### src/rtl/lock_rr_arbiter.sv
// lock_rr_arbiter: round-robin arbiter that merges N_CH four-phase req/ack
// channels onto one four-phase output channel. The owner may hold the grant
// across back-to-back transactions with its lock bit. A burst is capped at
// MAX_LOCK transactions (0 = no cap), so a lock can never starve the others.
//
// state       | meaning
// ------------+------------------------------------------------------------
// IDLE        | no owner; pick the next requester from the rr pointer
// WAIT_ACK_HI | req_out raised, waiting for ack_out to rise
// WAIT_REQ_LO | ack_in[g] raised, waiting for the owner to drop req_in[g]
// WAIT_ACK_LO | req_out dropped, waiting for ack_out to fall
// LOCKED      | owner keeps the grant between transactions of a burst
module lock_rr_arbiter #(
   parameter int N_CH     = 4,
   parameter int MAX_LOCK = 8,
   parameter int CNT_W    = 4
) (
   input  logic                     clk,
   input  logic                     rst,
   input  logic [N_CH-1:0]          req_in,
   output logic [N_CH-1:0]          ack_in,
   input  logic [N_CH-1:0]          lock,
   output logic                     req_out,
   input  logic                     ack_out,
   output logic [N_CH-1:0]          grant,
   output logic [$clog2(N_CH)-1:0]  grant_id,
   output logic                     locked
);

   localparam int ID_W = $clog2(N_CH);
   localparam logic [ID_W:0]    N_W     = (ID_W+1)'(N_CH);
   localparam logic [ID_W-1:0]  LAST_ID = ID_W'(N_CH - 1);
   localparam logic [CNT_W-1:0] MAX_L   = CNT_W'(MAX_LOCK);

   typedef enum logic [2:0] {
      S_IDLE,
      S_WAIT_ACK_HI,
      S_WAIT_REQ_LO,
      S_WAIT_ACK_LO,
      S_LOCKED
   } state_t;

   state_t            state, state_nxt;
   logic [ID_W-1:0]   ptr, ptr_nxt;
   logic [ID_W-1:0]   grant_id_nxt;
   logic [N_CH-1:0]   grant_nxt;
   logic [N_CH-1:0]   ack_in_nxt;
   logic [CNT_W-1:0]  cnt, cnt_nxt;
   logic              req_out_nxt;
   logic              pick_vld;
   logic [ID_W-1:0]   pick_id;
   logic [ID_W:0]     sum;
   logic [ID_W:0]     idx;
   logic [ID_W-1:0]   next_ptr;
   logic              burst_ok;

   // Round-robin search: first requesting channel at or above ptr, with wrap.
   always_comb begin
      pick_vld = 1'b0;
      pick_id  = '0;
      sum      = '0;
      idx      = '0;
      for (int i = 0; i < N_CH; i++) begin
         sum = {1'b0, ptr} + (ID_W+1)'(i);
         idx = (sum >= N_W) ? (sum - N_W) : sum;
         if (!pick_vld && req_in[idx[ID_W-1:0]]) begin
            pick_vld = 1'b1;
            pick_id  = idx[ID_W-1:0];
         end
      end
   end

   // Pointer successor of the current owner and burst-limit test.
   always_comb begin
      next_ptr = (grant_id == LAST_ID) ? '0 : grant_id + ID_W'(1);
      burst_ok = (MAX_LOCK == 0) || (cnt < MAX_L);
   end

   // Next-state and next-output logic; every output is registered below.
   always_comb begin
      state_nxt    = state;
      grant_nxt    = grant;
      grant_id_nxt = grant_id;
      ptr_nxt      = ptr;
      cnt_nxt      = cnt;
      req_out_nxt  = req_out;
      ack_in_nxt   = ack_in;
      case (state)
         S_IDLE: begin
            if (pick_vld) begin
               grant_nxt          = '0;
               grant_nxt[pick_id] = 1'b1;
               grant_id_nxt       = pick_id;
               req_out_nxt        = 1'b1;
               cnt_nxt            = CNT_W'(1);
               state_nxt          = S_WAIT_ACK_HI;
            end
         end
         S_WAIT_ACK_HI: begin
            if (ack_out) begin
               ack_in_nxt = grant;
               state_nxt  = S_WAIT_REQ_LO;
            end
         end
         S_WAIT_REQ_LO: begin
            if (!req_in[grant_id]) begin
               req_out_nxt = 1'b0;
               state_nxt   = S_WAIT_ACK_LO;
            end
         end
         S_WAIT_ACK_LO: begin
            if (!ack_out) begin
               ack_in_nxt = '0;
               if (lock[grant_id] && burst_ok) begin
                  state_nxt = S_LOCKED;
               end else begin
                  state_nxt    = S_IDLE;
                  grant_nxt    = '0;
                  grant_id_nxt = '0;
                  ptr_nxt      = next_ptr;
               end
            end
         end
         S_LOCKED: begin
            // A new request beats a same-cycle unlock.
            if (req_in[grant_id]) begin
               req_out_nxt = 1'b1;
               if (MAX_LOCK != 0) cnt_nxt = cnt + CNT_W'(1);
               state_nxt   = S_WAIT_ACK_HI;
            end else if (!lock[grant_id]) begin
               state_nxt    = S_IDLE;
               grant_nxt    = '0;
               grant_id_nxt = '0;
               ptr_nxt      = next_ptr;
            end
         end
         default: begin
            state_nxt    = S_IDLE;
            grant_nxt    = '0;
            grant_id_nxt = '0;
            req_out_nxt  = 1'b0;
            ack_in_nxt   = '0;
         end
      endcase
   end

   // State and output registers with synchronous active-low reset.
   always_ff @(posedge clk) begin
      if (!rst) begin
         state    <= S_IDLE;
         ptr      <= '0;
         cnt      <= '0;
         grant    <= '0;
         grant_id <= '0;
         req_out  <= 1'b0;
         ack_in   <= '0;
         locked   <= 1'b0;
      end else begin
         state    <= state_nxt;
         ptr      <= ptr_nxt;
         cnt      <= cnt_nxt;
         grant    <= grant_nxt;
         grant_id <= grant_id_nxt;
         req_out  <= req_out_nxt;
         ack_in   <= ack_in_nxt;
         locked   <= (state_nxt == S_LOCKED);
      end
   end

endmodule

### config.mk
export PLATFORM = ihp-sg13g2
export DESIGN_NAME = lock_rr_arbiter
export DESIGN_NICKNAME = d
export VERILOG_FILES = /design/src/rtl/lock_rr_arbiter.sv
export SDC_FILE = /design/constraint.sdc
export NUM_CORES = 1
export LEC_CHECK = 0
export BUFFER_PORTS_ARGS = -buffer_cell sg13g2_buf_2
export CAP_MARGIN = 0
export CORE_UTILIZATION = 45
export CTS_CLUSTER_DIAMETER = 120
export DETAILED_ROUTE_END_ITERATION = 10
export PLACE_DENSITY = 0.76
export SLEW_MARGIN = 5
export SYNTH_ARGS = -nofsm -noshare
export SYNTH_HDL_FRONTEND = slang
export SYNTH_SLANG_ARGS = --single-unit
### constraint.sdc
create_clock -name clk -period 1.5 [get_ports clk]
set_input_delay 0.3 -clock clk [delete_from_list [all_inputs] [get_ports clk]]
set_output_delay 0.3 -clock clk [all_outputs]
set_load 0.03 [all_outputs]
[Word-level counts from Yosys, hierarchy flattened]
Index checks and enable logic that the tools add are counted.
Cells by class
  muxes and demuxes: 62
  $add $sub $neg: 9
  order comparisons: 12
  bitwise logic cells: 3
  equal/unequal tests: 14
  reduce and logical (&&, ||, !) cells: 19
Operators with widths (count)
  2-to-1 mux 2 bit: 18
  2-to-1 mux 4 bit: 9
  2-to-1 mux 3 bit: 7
  less-than comparator 2 x 3 -> 1 bit (second input constant): 6
  != test 2 bit (second input constant): 8
  one-hot mux 4 bit (4 select lines): 1
  one-hot mux 3 bit (5 select lines): 1
  2-to-1 mux 1 bit: 14
  binary-select mux 1 bit (select 2 bit): 6
  one-hot mux 4 bit (3 select lines): 1
  >= comparator 3 bit (second input constant): 3
  one-hot mux 2 bit (4 select lines): 1
  one-hot mux 4 bit (2 select lines): 1
  subtractor 2 x 1 -> 2 bit (second input constant): 4
  adder 2 x 2 -> 3 bit (second input constant): 2
  equality test 3 x 2 -> 1 bit (second input constant): 2
  equality test 3 bit (second input constant): 2
  AND reduction 3 bit: 2
  AND reduction 6 bit: 1
  logical AND 1 bit: 5
  AND reduction 5 bit: 1
  adder 4 x 1 -> 4 bit (second input constant): 1
  less-than comparator 4 bit (second input constant): 1
  one-hot mux 1 bit (4 select lines): 1
  other kinds (15): 21
Word-level totals
  register bits after elaboration: 21
  output and inout port bits: 12
  input bits: 11
  word-level logic and storage cells: 127

[Depth between registers and ports, before layout]
Gate-level depths: netlist (run 1).
  depth in word-level cells: 20
  depth in mapped cells: 7
  depth with buffers taken out: 5

[Worst setup path before layout (run 1)]
Ideal clock, no wire load.
  path kind: register to register
  start: register grant_id[0]
  end: register grant[0]
  buffers on the path: 1
  setup slack: 0.229 ns
  setup time: 0.118 ns
  period minus slack after synthesis: 1.271 ns
  data arrival time: 1.153 ns
  required time: 1.382 ns
  cell stages (with the launch flop): 7
  cell sequence: dfrbpq_1 > buf_16 > mux2_1 > a22oi_1 > or2_1 > a221oi_1 > a21o_1
On the way
  cells in the longest elaborated chain, start to end: 5
  elaborated cells on any way between the ends: 9
  classes of those cells: eq/ne (3); mux (4); reduce/logical (2)
RTL lines
  start: declaration: line 26  | output logic [$clog2(N_CH)-1:0] grant_id,
  start signal: assignment: line 163  | grant_id <= grant_id_nxt;
  binary-select mux 1 bit (select 2 bit): line 114, 130
  2-to-1 mux 1 bit (not written as such): line 114, 130
  logical AND 1 bit: line 114  | if (lock[grant_id] && burst_ok) begin
  != test 2 bit (no source line)
  AND reduction 6 bit (no source line) (*)
  end signal: assignment: line 162  | grant <= grant_nxt;
  end: declaration: line 25  | output logic [N_CH-1:0] grant,
Every way passes the cells marked *; elsewhere a longest branch is shown, timed or not. The select of a mux whose other input is x is not followed.
A chain may end at the register's enable or synchronous reset.

[Worst setup path after layout (run 1)]
  start: register grant_id[1]
  end: register grant[1]
Same word-level chain as after synthesis.

==> impl_results.md, run 1 <==
* Post-synthesis sequential area ratio at 0.4249
* CP required at 1570 ps
* Largest net degree at the start of global routing at 9
* Post-route ant nets at 0
* Dpl hpwl at 3537 um
* Gpl congestion at 0.4530
* Critical Path Fanout Max at 7
* Num rows at 18
* Crit path kind: flip-flop to flip-flop
* Critical path's largest stage delay at 320 ps
* Yosys warning total at 1
* Cell family with most CP delay: compound AO/OA/AOI/OAI gates
* Ant. Diodes at 0
* Synth Cell Area at 2306 um2
* Synth cell types at 32
* Status: complete, no violations
* RSZ-0062 raised after global routing: no
* CP cell instances: nor2b_1, a22oi_1, or2_1, a221oi_1, a21o_1
* Count leader, synth: dfrbpq_1
* Clock Sinks at 20
* Ys flop type: dfrbpq_1
* Global-route wire length before repair at 7401 um
* CP Buf/Inv Count at 0
* Htree depth at 2
* Initial DRC count at 168
* Drt via density at 6.109
* Endpoints failing hold at 0
* Filler Cells Inserted at 274
* DR vias at 1,173
* Number of port buffers at 22
* Post-synthesis cell count at 145
* Top cell type by total area after synthesis: dfrbpq_1
* Post-route cell area at 2671 um2
* Clk pin slew, worst setup/hold paths at 40 ps
* Drt drc at 0
* Ports at 23
* TritonCTS buffer count at 5
* Initial antenna violation count at 0
* Area Growth Syn to Fin at 15.81%
* DP Area at ~2600 um2
* Worst skew pair latency at between 150 and 200 ps
* First-pass DRT Iterations at 4
* PostCTS Resize Cnt at 0
* Final wirelength at 4404 um
* Hold crit path type: input pin to flip-flop
* Die Ht at 106.6 um
* Flops & latches, synth at 20
* Max IR drop VDD at 2.369 mV
* Routed WL per cell at around 23 um
* Share of cells above drive strength 1 at 0.1667
* Fmax at around 720 MHz
* Rel. slew slack at 0.8562
* Clk_skew at 5.457 ps
* Max-fanout violation count at 0
* Final setup fails at 0
* WP data arrival at 1470 ps
* Synth top area cells: dfrbpq_1, nand2_1, a21oi_1
* Worst setup EP type: flip-flop
* Final min period at roughly 1400 ps
* Global-route usage over all layers at 0.05974
* Nets at 205
* Vias in the first global route at about 1,100
* Root Buffer: buf_4
* Startpoint types: flip-flop
* Leakage power at 146.1 nW
* Period utilisation layout at 0.9300
* Max Root-Sink Buffers at 2
* Grt total ovfl at 0
* Worst-Margin Slew at 360.5 ps
* Die width at around 110 um
* Initial Utilization at 0.4771
* Most frequent cells after synthesis: dfrbpq_1, nand2_1, nor2_1
* Die footprint at 11,360 um2
* CTS tree: built
* Syn Area/Cell at 15.90 um2
* Power Density at 441.8 nW/um2
* Setup TNS at 0 ps
* CP max-delay cell: a221oi_1
* Tapcells at 0
* CORE AREA at roughly 4800 um2
* Max cap viols at 0
* Top-area cell type share of the netlist area at 0.4249
* Max Slew Vio Count at 0
-- path summary, 6_finish.rpt --
path,from,end,slack (ps),cells past startpoint
min,rst,ack_in[0]$_SDFFE_PN0P_,300,2
max,grant_id[1]$_SDFFE_PN0P_,grant[1]$_SDFFE_PN0P_,110,5
max reg2reg,grant_id[1]$_SDFFE_PN0P_,grant[1]$_SDFFE_PN0P_,110,5
min reg2reg,req_out$_SDFFE_PN0P_,req_out$_SDFFE_PN0P_,310,2
-- final cells by class --
class	instances	area [um2]	area share
multi-input combinational	113	1199	0.4490
clock buffer	5	72.58	0.02717
inverter	7	38.10	0.01427
timing repair buffer	27	235.9	0.08832
tie	20	145.2	0.05435
sequential	20	979.8	0.3668
-- stage by stage --
step	total power, mW	util	hold slack [ps]	instances	setup slack [ps]
floorplan	0.8987	-	298.7	164	229.0
global placement	0.9349	0.5375	289.0	187	152.8
detailed placement	0.9413	0.5375	300.8	187	63.75
CTS	1.183	0.5526	299.0	192	123.5
global route	1.228	0.5526	292.8	192	8.969
finish	1.180	0.5526	299.7	192	105.0
-- kinds of logic after synthesis --
group	Yosys count	share of synthesized area
simple gates	70	0.2715
compound gates	31	0.1432
flops	20	0.4249
buf+inv	11	0.05193
mux	7	0.07396
xor+xnor	5	0.03147
other cells	1	0.003147
-- registers in the layout (all words and copies together) (netlist names) --
signal and cells:
ack_in 4, cnt 4, grant 4, grant_id 2
locked 1, ptr 2, req_out 1, state 2
-- metal layers --
metal | up-vias | global-route usage | wire [um]
Metal1 | 602 | - | -
Metal2 | 534 | 0.1685 | 2497
Metal3 | 37 | 0.08109 | 1670
Metal4 | 0 | 0.0004342 | 236
Metal5 | - | 0 | 0
-- layout by cell type (no fill, tap or decap) --
cell type	Yosys	routed
a21o_1	6	6
a21oi_1	11	11
a221oi_1	4	4
a22oi_1	3	3
and2_1	6	6
and3_1	2	2
and4_2	2	2
buf_1	1	5
buf_2	0	22
buf_4	1	5
dfrbpq_1	20	20
inv_1	7	7
mux2_1	3	3
mux2_2	2	2
mux4_1	2	2
nand2_1	16	16
nand2b_1	4	4
nand3_1	6	6
nand3b_1	2	2
nor2_1	12	12
nor2_2	1	1
nor2b_1	5	5
nor3_1	7	7
nor4_1	1	1
o21ai_1	7	7
or2_1	4	4
or3_1	1	1
or4_1	1	1
tiehi	1	20
xnor2_1	3	3
xor2_1	2	2
-- power breakdown --
| part | switching, mW | internal, mW |
|---|---|---|
| combinational | 0.101 | 0.0683 |
| sequential | 0.0163 | 0.750 |
| clock | 0.122 | 0.123 |
| total | 0.239 | 0.941 |
-- what timing repair did --
action / CTS / global route
endpoints found under the setup margin: 0 / 4
hold buffers: 0 / 0
setup buffers: 0 / 0
Note: power is estimated with default switching activity, not from simulation.
==> run 2, diff against run 1 <==
- PLACE_DENSITY: 0.76 -> 0.67
==> impl_results.md, run 2 (synthesized netlist as in run 1, its figures left out) <==
* Endpoints failing hold at 0
* Clock Sinks at 20
* Ports at 23
* Combinational Power Share at 0.145
* Leakage power at 144.3 nW
* Gpl congestion at roughly 0.50
* WP data arrival at 1390 ps
* Max cap viols at 0
* Metal3 wire length at about 1900 um
* First-pass DRT Iterations at 4
* Initial Utilization at 0.4771
* Drt drc at 0
* Hold Path Depth at 2
* Largest net degree at the start of global routing at 9
* Critical Path Fanout Max at 8
* Die width at 106.6 um
* Max Root-Sink Buffers at 2
* Worst-Margin Slew at 323.4 ps
* CORE AREA at about 4800 um2
* Clock power share at 0.202
* Routed WL per cell at 22.58 um
* Cells after DPL at 187
* Endpoint, Worst Hold: ack_in[1]$_SDFFE_PN0P_
* TritonCTS buffer count at 5
* Die Ht at 106.6 um
* Status: complete, no violations
* Num rows at 18
* Fin cells at around 190
* DR vias at roughly 1,100
* HP Start: rst
* Most frequent cells in the layout: buf_2, dfrbpq_1, tiehi
* Max IR drop VDD at 2.521 mV
* Max Slew Vio Count at 0
* FF-to-FF path depth at 5
* Max-fanout violation count at 0
* Die footprint at roughly 11,000 um2
* Final wirelength at 4358 um
* Ant. Diodes at 0
* Post-route ant nets at 0
* Initial antenna violation count at 0
* Worst setup EP type: flip-flop
* Crit path kind: flip-flop to flip-flop
* Drt via density at 5.917
* Htree depth at 2
* Share of cells above drive strength 1 at 0.1710
* Setup TNS at 0 ps
* Final min period at 1321 ps
* RR Startpoint: grant_id[0]$_SDFFE_PN0P_
* Global-route usage over all layers at 0.05974
* Final setup fails at 0
* Leading cell type in the layout, fill and taps excluded: buf_2
* Global-route wire length before repair at 7293 um
* Hold crit path type: input pin to flip-flop
* Root Buffer: buf_4
* Power Density at around 440 nW/um2
* Reg2Reg Capture Point: ptr[1]$_SDFFE_PN0P_
* RSZ-0062 raised after global routing: no
* Dpl hpwl at 3488 um
* Vias in the first global route at 1,157
* Metal2 WL at about 2300 um
* Worst skew pair latency at between 150 and 200 ps
* DP Area at 2598 um2
* Clk_skew at between 2 and 2.5 ps
* Post-route cell area at 2680 um2
* Fmax at 757.2 MHz
* Initial DRC count at 115
* Seq pwr share at 0.654
* Period utilisation layout at 0.8804
* Switching Share at 0.1977
* Switching Power at 0.2323 mW
* Grt total ovfl at 0
* Clk pin slew, worst setup/hold paths at 40 ps
* CP required at roughly 1600 ps
* Nets at 206
* Area Growth Syn to Fin at 16.21%
* Tapcells at 0
* Cell Int Power at between 0.9 and 1 mW
* Largest regs: ack_in: 4 flops, cnt: 4 flops, grant: 4 flops
* Startpoint types: flip-flop
* Rel. slew slack at 0.8710
* Filler Cells Inserted at approximately 280
* Metal4 WL at roughly 180 um
* Final hold slack at 313.5 ps
* Number of port buffers at 22
* Worst reg-to-reg setup slack at around 180 ps
* CTS tree: built
## run 2: cell types whose count changed in the layout (fill, tap and decap cells not counted)
cell / before / now
buf_2: 22 / 23
## run 2: routing by layer
| metal | global-route usage | part of all wire |
|---|---|---|
| Metal2 | 0.1581 | 0.53 |
| Metal3 | 0.08766 | 0.42 |
| Metal4 | 0.002171 | 0.041 |
| Metal5 | 0 | 0 |
## run 2: final cells by class
cell class | count | area [um2] | area share
multi-input combinational | 113 | 1199 | 0.4475
inverter | 7 | 38.10 | 0.01422
tie | 20 | 145.2 | 0.05416
timing repair buffer | 28 | 244.9 | 0.09140
sequential | 20 | 979.8 | 0.3656
clock buffer | 5 | 72.58 | 0.02708
## run 2: worst max-delay path by stage
stage	startpoint	end
floorplan	grant_id[0]$_SDFFE_PN0P_	grant[0]$_SDFFE_PN0P_
global placement	req_in[2]	grant_id[0]$_SDFFE_PN0P_
detailed placement	req_in[2]	grant[0]$_SDFFE_PN0P_
CTS	grant_id[0]$_SDFFE_PN0P_	grant[0]$_SDFFE_PN0P_
global route	grant_id[0]$_SDFFE_PN0P_	ptr[1]$_SDFFE_PN0P_
finish	grant_id[0]$_SDFFE_PN0P_	ptr[1]$_SDFFE_PN0P_
## run 2: repair_timing
action                                  in CTS  in global routing
gates resized for setup                      0                  0
endpoints found under the setup margin       0                  5
setup buffers                                0                  1
hold buffers                                 0                  0
## run 2: metrics by stage
step	worst slack, ps	power [mW]	utilization
4_1_cts	96.53	1.182	0.5526
3_5_place_dp	69.96	0.9425	0.5375
5_1_grt	84.85	1.227	0.5544
2_1_floorplan	229.0	0.8987	-
3_3_place_gp	136.8	0.9372	0.5375
6_report	179.4	1.175	0.5544
## run 2: power by group through the flow
stage | combinational, mW | clock (mW) | sequential (mW)
6_report | 0.170 | 0.237 | 0.768
5_1_grt | 0.189 | 0.268 | 0.771
4_1_cts | 0.167 | 0.247 | 0.768
3_5_place_dp | 0.166 | 0 | 0.777
3_3_place_gp | 0.161 | 0 | 0.776
2_1_floorplan | 0.115 | 0 | 0.784
## run 2: worst max-delay path: stages, from the launching register on
cell      delay [ps]
dfrbpq_1         340
mux4_1           380
nor2_2           130
nand3_1          130
a221oi_1         170
nor2_1            60
==> run 3, diff against run 2 <==
- CORE_MARGIN: default -> 18
- PLACE_DENSITY: 0.67 -> 0.68
==> impl_results.md, run 3 (synthesized netlist as in run 1, its figures left out) <==
* Status: complete, no violations
* Drt via density at 5.772
* Root Buffer: buf_4
* Drt drc at 0
* Final setup fails at 0
* Grt total ovfl at 0
* Rel. slew slack at 0.8718
* CP required at between 1500 and 2000 ps
* Routed WL per cell at 20.98 um
* Largest regs: ack_in: 4 flops, cnt: 4 flops, grant: 4 flops
* Max-fanout violation count at 0
* Die footprint at 11,570 um2
* Post-route cell area at about 2700 um2
* Crit path kind: flip-flop to flip-flop
* Setup TNS at 0 ps
* Max Root-Sink Buffers at 2
* Max cap viols at 0
* Nets at 206
* PnR worst setup slack at 145.1 ps
* Hold-fix buffers at CTS at 0
* Metal3 wire length at 1765 um
* Metal2 WL at 2173 um
* Startpoint types: flip-flop
* Initial antenna violation count at 0
* Area of all sequential standard cells at 979.8 um2
* Metal4 WL at 111 um
* Clk pin slew, worst setup/hold paths at 40 ps
* Fin util at 0.5544
* Initial Utilization at 0.4771
* Ant. Diodes at 0
* Final min period at around 1400 ps
* Filler Cells Inserted at between 200 and 300
* Leakage power at between 100 and 150 nW
* Critical Path Fanout Max at 7
* RSZ-0062 raised after global routing: no
* Number of port buffers at 22
* Num rows at 18
* DR vias at roughly 1,100
* Worst setup EP type: flip-flop
* Setup bufs post-CTS at 0
* Global-route wire length before repair at 6530 um
* Max Slew Vio Count at 0
* Post-route ant nets at 0
* Share of cells above drive strength 1 at 0.1710
* Power Density at ~440 nW/um2
* Initial DRC count at 87
* DP Area at about 2600 um2
* TritonCTS buffer count at 5
* Hold crit path type: input pin to flip-flop
* First-pass DRT Iterations at 4
* Endpoints failing hold at 0
* Die Ht at 107.6 um
* Leading cell type in the layout, fill and taps excluded: buf_2
* Max IR drop VDD at 3.840 mV
* Vias in the first global route at ~1,100
* Clock Sinks at 20
* Worst-Margin Slew at 321.5 ps
* Top Metal Used: Metal4
* PostCTS Resize Cnt at 0
* Gpl congestion at roughly 0.51
* Dpl hpwl at about 3300 um
* Largest net degree at the start of global routing at 9
* Worst skew pair latency at approximately 190 ps
* CORE AREA at just under 5000 um2
* CTS tree: built
* Most frequent cells in the layout: buf_2, dfrbpq_1, tiehi
* Multi-input gate area at 1199 um2
* Total power at 1.170 mW
* Fmax at around 740 MHz
* Global-route usage over all layers at 0.05185
* Ports at 23
* WP data arrival at 1420 ps
* Final wirelength at about 4100 um
* Area Growth Syn to Fin at 16.21%
* Htree depth at 2
* Pre-CTS WS at 102.9 ps
* Tapcells at 0
* Die width at 107.6 um
* Period utilisation layout at 0.9033
* Clk_skew at 5.855 ps
[run 3: cell counts in the layout (fill, tap and decap cells not counted)]
Identical to the previous run, type by type.
[run 3: worst paths after layout]
path	end	depth (start not counted)	startpoint	slack [ps]
setup reg to reg	ptr[0]$_SDFFE_PN0P_	6	grant_id[0]$_SDFFE_PN0P_	150
hold reg to reg	req_out$_SDFFE_PN0P_	2	req_out$_SDFFE_PN0P_	300
hold / removal	ack_in[3]$_SDFFE_PN0P_	2	rst	300
setup / recovery	ptr[0]$_SDFFE_PN0P_	6	grant_id[0]$_SDFFE_PN0P_	150
[run 3: cell type report]
| cell class | count | share of cell area |
|---|---|---|
| sequential | 20 | 0.3656 |
| inverter | 7 | 0.01422 |
| clock buffer | 5 | 0.02708 |
| multi-input combinational | 113 | 0.4475 |
| tie | 20 | 0.05416 |
| timing repair buffer | 28 | 0.09140 |
[run 3: through the flow]
| stage | cells | hold WS, ps |
|---|---|---|
| floorplan | 164 | 298.7 |
| global placement | 187 | 295.9 |
| detailed placement | 187 | 298.0 |
| CTS | 192 | 299.3 |
| global route | 193 | 301.9 |
| finish | 193 | 304.1 |
[run 3: worst max-delay path: stages (launching register included)]
cell and delay, ps:
dfrbpq_1 260, buf_1 150, mux4_1 330, nor4_1 200
a21oi_1 80, mux2_2 170, nor2_1 50
[run 3: report_power, final]
part	internal [mW]	switching, mW	total [mW]
registers	0.750	0.0166	0.767
clock network	0.122	0.112	0.234
logic	0.0697	0.0990	0.169
[run 3: layer usage]
layer,GRT usage,up-vias
Metal1,-,602
Metal2,0.1363,489
Metal3,0.07820,23
Metal4,0,0
Metal5,0,-
